===== src/rtl/mult_div_unit.sv =====
// ---------------------------------------------------------------------------
// mult_div_unit
//   Iterative multiply/divide unit for the multicycle datapath. Computes
//   MULT / MULTU / DIV / DIVU one bit per clock into HI/LO. The unit works on
//   operand magnitudes and corrects the signs of the results on the last step.
//   A start/busy/done handshake lets the control FSM stall while an operation
//   is in flight.
//
// Ports
//   clk          in   1      system clock, rising edge
//   rst          in   1      asynchronous active-high reset
//   start        in   1      operation request, sampled only in IDLE
//   op           in   2      00 MULT, 01 MULTU, 10 DIV, 11 DIVU
//   a_in         in   WIDTH  multiplicand / dividend
//   b_in         in   WIDTH  multiplier / divisor
//   busy         out  1      high while in RUN or DONE
//   done         out  1      one-cycle completion pulse
//   div_by_zero  out  1      last DIV/DIVU had a zero divisor
//   hi           out  WIDTH  product upper half or remainder
//   lo           out  WIDTH  product lower half or quotient
// ---------------------------------------------------------------------------
module mult_div_unit #(
  parameter int WIDTH = 32
) (
  input  logic             clk,
  input  logic             rst,
  input  logic             start,
  input  logic [1:0]       op,
  input  logic [WIDTH-1:0] a_in,
  input  logic [WIDTH-1:0] b_in,
  output logic             busy,
  output logic             done,
  output logic             div_by_zero,
  output logic [WIDTH-1:0] hi,
  output logic [WIDTH-1:0] lo
);

  localparam int CW = $clog2(WIDTH) + 1;
  localparam int AW = 2 * WIDTH + 1;

  typedef enum logic [1:0] {
    S_IDLE = 2'd0,
    S_RUN  = 2'd1,
    S_DONE = 2'd2
  } state_t;

  // Two's-complement magnitude; the most negative value maps onto its
  // unsigned magnitude, which the unsigned iteration handles correctly.
  function automatic logic [WIDTH-1:0] magnitude(input logic signed [WIDTH-1:0] v,
                                                 input logic                    is_signed);
    if (is_signed && v[WIDTH-1])
      magnitude = WIDTH'(-v);
    else
      magnitude = v;
  endfunction

  function automatic logic [WIDTH-1:0] apply_sign(input logic [WIDTH-1:0] v,
                                                  input logic             negate);
    apply_sign = negate ? WIDTH'(-v) : v;
  endfunction

  function automatic logic [2*WIDTH-1:0] apply_sign_wide(input logic [2*WIDTH-1:0] v,
                                                         input logic               negate);
    apply_sign_wide = negate ? (2*WIDTH)'(-v) : v;
  endfunction

  state_t           state_q, state_d;
  logic [CW-1:0]    cnt_q, cnt_d;
  logic             is_div_q, is_div_d;
  logic             neg_q, neg_d;       // quotient / product must be negated
  logic             rneg_q, rneg_d;     // remainder must be negated
  logic [WIDTH-1:0] opb_q, opb_d;       // multiplicand magnitude or divisor magnitude
  logic [AW-1:0]    acc_q, acc_d;       // shared shift register for both operations
  logic [WIDTH-1:0] hi_q, hi_d;
  logic [WIDTH-1:0] lo_q, lo_d;
  logic             dbz_q, dbz_d;

  // Step datapath
  logic [WIDTH:0]     mul_sum;
  logic [AW-1:0]      mul_next;
  logic [WIDTH:0]     div_shift;
  logic [WIDTH:0]     div_diff;
  logic               div_ge;
  logic [WIDTH-1:0]   div_rem;
  logic [WIDTH-1:0]   div_quo;
  logic [AW-1:0]      div_next;
  logic [AW-1:0]      step_next;

  // Issue-side operand decode
  logic               op_signed;
  logic               op_div;
  logic [WIDTH-1:0]   a_mag;
  logic [WIDTH-1:0]   b_mag;

  always_comb begin
    // Multiply: acc = {upper partial product (WIDTH+1), multiplier bits}.
    // The upper field enters each step with its top bit clear, so the add
    // of a WIDTH-bit multiplicand cannot overflow WIDTH+1 bits.
    mul_sum  = acc_q[AW-1:WIDTH] + (acc_q[0] ? {1'b0, opb_q} : '0);
    mul_next = {1'b0, mul_sum, acc_q[WIDTH-1:1]};

    // Restoring divide: acc = {0, remainder, dividend/quotient bits}.
    div_shift = {acc_q[2*WIDTH-1:WIDTH], acc_q[WIDTH-1]};
    div_diff  = div_shift - {1'b0, opb_q};
    div_ge    = (div_shift >= {1'b0, opb_q});
    div_rem   = div_ge ? div_diff[WIDTH-1:0] : div_shift[WIDTH-1:0];
    div_quo   = {acc_q[WIDTH-2:0], div_ge};
    div_next  = {1'b0, div_rem, div_quo};

    step_next = is_div_q ? div_next : mul_next;
  end

  always_comb begin
    op_signed = ~op[0];
    op_div    = op[1];
    a_mag     = magnitude(a_in, op_signed);
    b_mag     = magnitude(b_in, op_signed);
  end

  always_comb begin
    state_d  = state_q;
    cnt_d    = cnt_q;
    is_div_d = is_div_q;
    neg_d    = neg_q;
    rneg_d   = rneg_q;
    opb_d    = opb_q;
    acc_d    = acc_q;
    hi_d     = hi_q;
    lo_d     = lo_q;
    dbz_d    = dbz_q;

    unique case (state_q)
      S_IDLE: begin
        if (start) begin
          is_div_d = op_div;
          neg_d    = op_signed & (a_in[WIDTH-1] ^ b_in[WIDTH-1]);
          rneg_d   = op_signed & op_div & a_in[WIDTH-1];
          cnt_d    = '0;
          if (op_div && (b_in == '0)) begin
            // Zero divisor completes immediately with a fixed result.
            hi_d    = a_in;
            lo_d    = '1;
            dbz_d   = 1'b1;
            state_d = S_DONE;
          end else begin
            dbz_d   = 1'b0;
            opb_d   = op_div ? b_mag : a_mag;
            acc_d   = {{(WIDTH+1){1'b0}}, (op_div ? a_mag : b_mag)};
            state_d = S_RUN;
          end
        end
      end

      S_RUN: begin
        acc_d = step_next;
        cnt_d = cnt_q + 1'b1;
        if (cnt_q == CW'(WIDTH - 1)) begin
          if (is_div_q) begin
            hi_d = apply_sign(div_rem, rneg_q);
            lo_d = apply_sign(div_quo, neg_q);
          end else begin
            {hi_d, lo_d} = apply_sign_wide(mul_next[2*WIDTH-1:0], neg_q);
          end
          state_d = S_DONE;
        end
      end

      S_DONE: begin
        state_d = S_IDLE;
      end

      default: begin
        state_d = S_IDLE;
      end
    endcase
  end

  always_ff @(posedge clk or posedge rst) begin
    if (rst) begin
      state_q  <= S_IDLE;
      cnt_q    <= '0;
      is_div_q <= 1'b0;
      neg_q    <= 1'b0;
      rneg_q   <= 1'b0;
      opb_q    <= '0;
      acc_q    <= '0;
      hi_q     <= '0;
      lo_q     <= '0;
      dbz_q    <= 1'b0;
    end else begin
      state_q  <= state_d;
      cnt_q    <= cnt_d;
      is_div_q <= is_div_d;
      neg_q    <= neg_d;
      rneg_q   <= rneg_d;
      opb_q    <= opb_d;
      acc_q    <= acc_d;
      hi_q     <= hi_d;
      lo_q     <= lo_d;
      dbz_q    <= dbz_d;
    end
  end

  assign busy        = (state_q != S_IDLE);
  assign done        = (state_q == S_DONE);
  assign div_by_zero = dbz_q;
  assign hi          = hi_q;
  assign lo          = lo_q;

endmodule

===== config.mk =====
export PLATFORM = asap7
export DESIGN_NAME = mult_div_unit
export DESIGN_NICKNAME = d
export VERILOG_FILES = /design/src/rtl/mult_div_unit.sv
export SDC_FILE = /design/constraint.sdc
export NUM_CORES = 1
export LEC_CHECK = 0
export ABC_AREA = 1
export BUFFER_PORTS_ARGS = -buffer_cell BUFx4_ASAP7_75t_R
export CELL_PAD_IN_SITES_DETAIL_PLACEMENT = 0
export CELL_PAD_IN_SITES_GLOBAL_PLACEMENT = 2
export CORE_MARGIN = 1.2
export CORE_UTILIZATION = 44
export CORNER = BC
export CTS_BUF_LIST = BUFx8_ASAP7_75t_R
export DETAILED_ROUTE_END_ITERATION = 12
export PLACE_DENSITY_LB_ADDON = 0.1
export SLEW_MARGIN = 10
export SYNTH_ARGS = -nofsm -noshare
export SYNTH_HDL_FRONTEND = slang
export SYNTH_SLANG_ARGS = --single-unit

===== constraint.sdc =====
# times in ps, capacitances in fF
create_clock -name clk -period 1020 [get_ports clk]
set_clock_uncertainty 20 [all_clocks]
set_input_delay 51 -clock clk [delete_from_list [all_inputs] [get_ports clk]]
set_output_delay 51 -clock clk [all_outputs]
set_load 10 [all_outputs]

After elaboration in Yosys (flattened, before gate mapping)
Cells that the tools add are included.
{"block": "op_classes", "addsub": 8, "magnitude_cmp": 1, "n_eq_ne": 7, "n_mux": 30, "bitwise": 6, "n_reduce_logical": 13}
{"operator": "$mux 32", "count": 16}
{"operator": "$mux 65", "count": 2}
{"operator": "$pmux 65 s2", "count": 1}
{"operator": "$mux 64", "count": 2}
{"operator": "$neg 32->32", "count": 4}
{"operator": "$pmux 32 s2", "count": 2}
{"operator": "$neg 64->64", "count": 1}
{"operator": "$add 33x32->33", "count": 1}
{"operator": "$ge 33x32->1", "count": 1}
{"operator": "$logic_not 32->1", "count": 1}
{"operator": "$sub 32x32->32", "count": 1}
{"operator": "$pmux 6 s2", "count": 1}
{"operator": "$ne 2x2->1 const B", "count": 4}
{"operator": "$add 6x1->6 const B", "count": 1}
{"operator": "$eq 6x5->1 const B", "count": 1}
{"operator": "$mux 2", "count": 3}
{"operator": "$mux 6", "count": 1}
{"operator": "$reduce_and 2->1", "count": 3}
{"operator": "$reduce_and 3->1", "count": 2}
{"operator": "$pmux 2 s2", "count": 1}
{"operator": "$reduce_and 4->1", "count": 1}
{"operator": "$reduce_bool 2->1", "count": 2}
{"operator": "$and 1x1->1", "count": 3}
{"operator": "$logic_and 1x1->1", "count": 3}
{"operator": "6 further kinds", "count": 7}
{"block": "totals", "reg_bits": 173}

Depth between registers and ports, before layout
{"block": "logic_depth", "ltp_word": 7, "ltp_mapped": 25, "ltp_nobuf": 23}

Worst setup path before layout
No wires, ideal clock.
{"block": "synth_timing", "kind": "reg-to-reg", "start": "reg acc_q[32]", "end": "reg hi_q[28], in the netlist hi[28]", "setup_time_ps": 15.0, "arrival_ps": 375.9, "required_time_ps": 985.0, "slack_ps": 609.1, "path_stages_with_launch": 20, "path_buffers": 1, "cell_sequence": "DFFASRHQNx1 INVx1 NOR2x1 NOR2x1 OAI21x1 OAI21x1 AOI21x1 OAI21x1 NAND2x2 BUFx4f AO21x1 NAND2x2 NOR2x1 NAND2x1 NOR2x1 NAND2x1 OAI21x1 NAND3x1 AOI21x1 OAI21x1"}
{"block": "synth_between", "elab_chain_cells": 7, "elab_cells_between_ends": 11, "cone_classes": "add/sub (4); order compare (1); mux (6)"}
{"item": "start, declared", "line": "73", "text": "logic [AW-1:0] acc_q, acc_d;"}
{"item": "start signal, assigned", "line": "186", "text": "acc_q <= '0;"}
{"item": "start signal, assigned", "line": "197", "text": "acc_q <= acc_d;"}
{"item": "parallel branches: the longest is 4 deep, another holds $neg 64->64"}
{"item": "$mux 32 (*)", "line": "158", "text": "if (is_div_q) begin"}
{"item": "$mux 32 (*)", "line": "157", "text": "if (cnt_q == CW'(WIDTH - 1)) begin"}
{"item": "$pmux 32 s2 (*)", "line": "132", "text": "unique case (state_q)"}
{"item": "end signal, assigned", "line": "198", "text": "hi_q <= hi_d;"}
{"item": "end, declared", "line": "74", "text": "logic [WIDTH-1:0] hi_q, hi_d;"}
Mark *: on every way between the ends. The select of a mux whose other input is x is not followed.
A chain may end at the register's enable or synchronous reset.

Final worst setup path
{"block": "layout_timing", "start": "reg opb_q[6]", "end": "reg lo_q[28], in the netlist lo[28]"}
{"block": "layout_between", "elab_chain_cells": 6}
{"item": "start, declared", "line": "72", "text": "logic [WIDTH-1:0] opb_q, opb_d;"}
{"item": "start signal, assigned", "line": "196", "text": "opb_q <= opb_d;"}
{"item": "$ge 33x32->1", "line": "105", "text": "div_ge = (div_shift >= {1'b0, opb_q});"}
{"item": "$neg 32->32", "line": "59", "text": "apply_sign = negate ? WIDTH'(-v) : v;"}
{"item": "$mux 32", "line": "59"}
{"item": "$mux 32", "line": "158"}
{"item": "$mux 32", "line": "157"}
{"item": "$pmux 32 s2", "line": "132"}
{"item": "end signal, assigned", "line": "199", "text": "lo_q <= lo_d;"}
{"item": "end, declared", "line": "75", "text": "logic [WIDTH-1:0] lo_q, lo_d;"}
No other way between the ends. The select of a mux whose other input is x is not followed.

==> metrics <==
first-pass GRT wire length=16200 um; Resized cells post-CTS=0; Initial Util=0.445; Worst-Margin Slew=320 ps; post-synthesis compound-gate area fraction=0.311; origin of the critical flop-to-flop path=opb_q[6]$_DFFE_PP0P_; CP Launch Type=flop; total global-route track usage=0.143; DRC violations left=0; final period utilization=0.577; Max IR drop VDD=3.49 mV; drt pass-1 iters=5; combinational fraction of design power=0.823; DRT iter0 DRCs=459; Core Region=795 sq um; Setup crit start=opb_q[6]$_DFFE_PP0P_; mapped cell area=354 sq um; nets@finish=3452; WL per Instance=3.12 um; Critical R2R Capture=lo[28]$_DFFE_PP0P_; #FFs+latches synth=172; share of cells above drive strength 1=0.207; Fillers=4484; die width=30.8 um; Die Area=946 sq um; htree depth=4; fin. max-slew vios=1; vias in the first global route=25300; Setup-failing EPs final=0; WL final=11400 um; Mapped Cells=3202; Post-synth ARST share=1.00; largest net degree at the start of global routing=98; # clock sinks=172; pre-CTS setup slack=397 ps; Yosys warning total=1; Multi-input gate area=256 sq um; sequential share of the synthesized area=0.184; Reg2Reg Depth=18; RSZ-0062 raised after global routing=false; Post-Route Setup TNS=0 ps; WP data arrival=608 ps; clk root buf=BUFx8; IO buf count=135; P_int=1.98 mW; final hold violations=0; FF+latch area=65.2 sq um; DR vias=29300; sequential share of power=0.133; status=finished, violations left; Layout area overhead=6.64%; Clock Pin Slew Worst Setup and Hold Paths=16 ps; vias per inst=8.01; power share of the clock group=0.044; adder-cell share of the synthesized area=0.00169; HP Class=in -> reg; grt total ovfl=0; simple-gate portion of the synthesized area=0.316; setup slack, reg-to-reg=432 ps; switch share=0.577; max-cap viol count=0; leakage=222 nW; Worst Path Class, Setup=reg -> reg; Tmin final=588 ps; post-layout util=0.475; violated checks=slew limit; Final Wtd Congestion=0.646; NetSw=2.70 mW; Hold Slack=4.37 ps; CTS tree=done; num rows=104; type of destination of the critical path=flop; DIE HEIGHT=30.8 um; crit-path max FO=19; post-route antenna net violation count=0; commonest non-fill, non-tap cell in the layout=INVx1; Ports=136; PnR worst setup slack=432 ps; CP Data Required Time=1040 ps; Slew HR=-0.0000287; Pwr Total=4.68 mW; most frequent cells in the layout=INVx1 (433), NOR2x1 (417), NAND2x1 (375); number of buffers on the longest clock path=2; Avg Inst Size Synth=0.111 sq um; crit path to=lo[28]$_DFFE_PP0P_; DP HPWL=9260 um; ANT cells=0; Clock Latency Late Sink=54 ps; TritonCTS Buffers=17; post-synth cell types=43; P per Cell Area=12400 nW/um^2; fmax=1700 MHz; largest family of logic cells by synthesized area=simple AND/OR/NAND/NOR gates; dominant synthesized flop cell=DFFASRHQNx1; XOR/XNOR share of the synthesized area=0.0930
[synthesized netlist by cell type, types with 2 or more instances]
cell	n	area share
AND5x1	5	0.0016
AND4x1	17	0.0049
AO21x1	340	0.084
AO22x1	4	0.0015
OR4x1	8	0.0023
MAJx2	3	0.0011
OR2x2	14	0.0035
NOR2x1	418	0.10
OAI21x1	252	0.083
BUFx3	21	0.0052
AO221x1	2	0.00082
AND3x1	86	0.021
AO32x1	27	0.0089
DFFASRHQNx1	172	0.18
INVx3	3	0.00062
NAND2x2	20	0.0082
OA211x2	25	0.0082
INVx1	438	0.054
INVx2	13	0.0021
BUFx6f	3	0.0012
AND2x2	109	0.027
BUFx2	130	0.027
OA21x2	104	0.030
AOI21x1	218	0.072
AOI22x1	28	0.012
OAI22x1	25	0.010
BUFx4f	8	0.0026
AND2x4	5	0.0021
NOR3x1	28	0.013
XOR2x1	2	0.00099
NOR2x2	13	0.0054
NAND2x1	375	0.093
NAND3x1	59	0.027
XOR2x2	169	0.077
OR3x1	18	0.0044
XNOR2x2	33	0.015
[flip-flops by register name, indices dropped and copies added, names as in the netlist]
name         count
acc_q           64
hi              32
lo              32
opb_q           32
cnt_q            6
state_q          2
div_by_zero      1
is_div_q         1
neg_q            1
rneg_q           1
[layer usage]
metal | routed length (um) | track usage
M2 | 4400 | 0.331
M3 | 5620 | 0.296
M4 | 1030 | 0.0353
M5 | 349 | 0.0317
M6 | 0 | 0
M7 | 0 | 0
[how the worst min path moves through the flow]
| stage | from | to | slack, ps | depth (start not counted) |
|---|---|---|---|---|
| floorplan | lo[24]$_DFFE_PP0P_ | lo[24]$_DFFE_PP0P_ | 17 | 1 |
| global placement | lo[22]$_DFFE_PP0P_ | lo[22]$_DFFE_PP0P_ | 19 | 1 |
| detailed placement | lo[22]$_DFFE_PP0P_ | lo[22]$_DFFE_PP0P_ | 19 | 1 |
| CTS | a_in[18] | hi[18]$_DFFE_PP0P_ | 1 | 3 |
| global route | a_in[18] | hi[18]$_DFFE_PP0P_ | 0.7 | 3 |
| finish | a_in[18] | hi[18]$_DFFE_PP0P_ | 4 | 3 |
[through the flow]
step	std cells	instance area, sq um
global route	3656	377
floorplan	3373	361
global placement	3618	371
detailed placement	3618	371
CTS	3655	377
finish	3656	377
[critical path, cell delays in order (launching register included)]
cell and delay (ps):
DFFASRHQNx1 68, INVx1 24, NOR2x1 17, OAI21x1 18, INVx1 15, AOI21x1 18
INVx1 10, AOI21x1 19, OAI21x1 17, NAND2x2 50, NAND2x2 48, NOR2x1 40
NOR2x2 44, INVx2 63, NAND2x1 13, XOR2x2 23, OA211x2 23, NOR2x1 8
AO21x1 15
[area by class of cell]
class	instances	area share
clock buffers	17	0.00788
clock inverters	15	0.00742
inverters	454	0.0536
multi-input cells	2412	0.677
flip-flops and latches	172	0.173
well taps	261	0.0202
tie cells	172	0.0199
repair buffers	153	0.0409
[timing repair]
action | 4_1_cts | 5_1_grt
hold endpoints to repair | 5 | 1
setup buffers | 0 | 0
hold buffers | 5 | 1
[power by group through the flow]
stage | Combinational, mW | Sequential (mW) | Clock, mW
final | 3.85 | 0.624 | 0.205
after global routing | 3.97 | 0.632 | 0.213
after floorplan | 3.41 | 0.492 | 0
after detailed placement | 3.78 | 0.627 | 0
after CTS | 3.80 | 0.621 | 0.207
after global placement | 3.78 | 0.627 | 0
[logic make-up (layout without fill, tap and decap cells)]
group / Yosys count / after routing
adder cells (fa/ha/maj): 4 / 4
XOR/XNOR: 205 / 205
other: 1 / 172
AND/OR/NAND/NOR: 1176 / 1176
AO/OA/AOI/OAI: 1027 / 1027
flip-flops: 172 / 172
buffers and inverters: 617 / 639
Power figures use the tool's default switching activity.
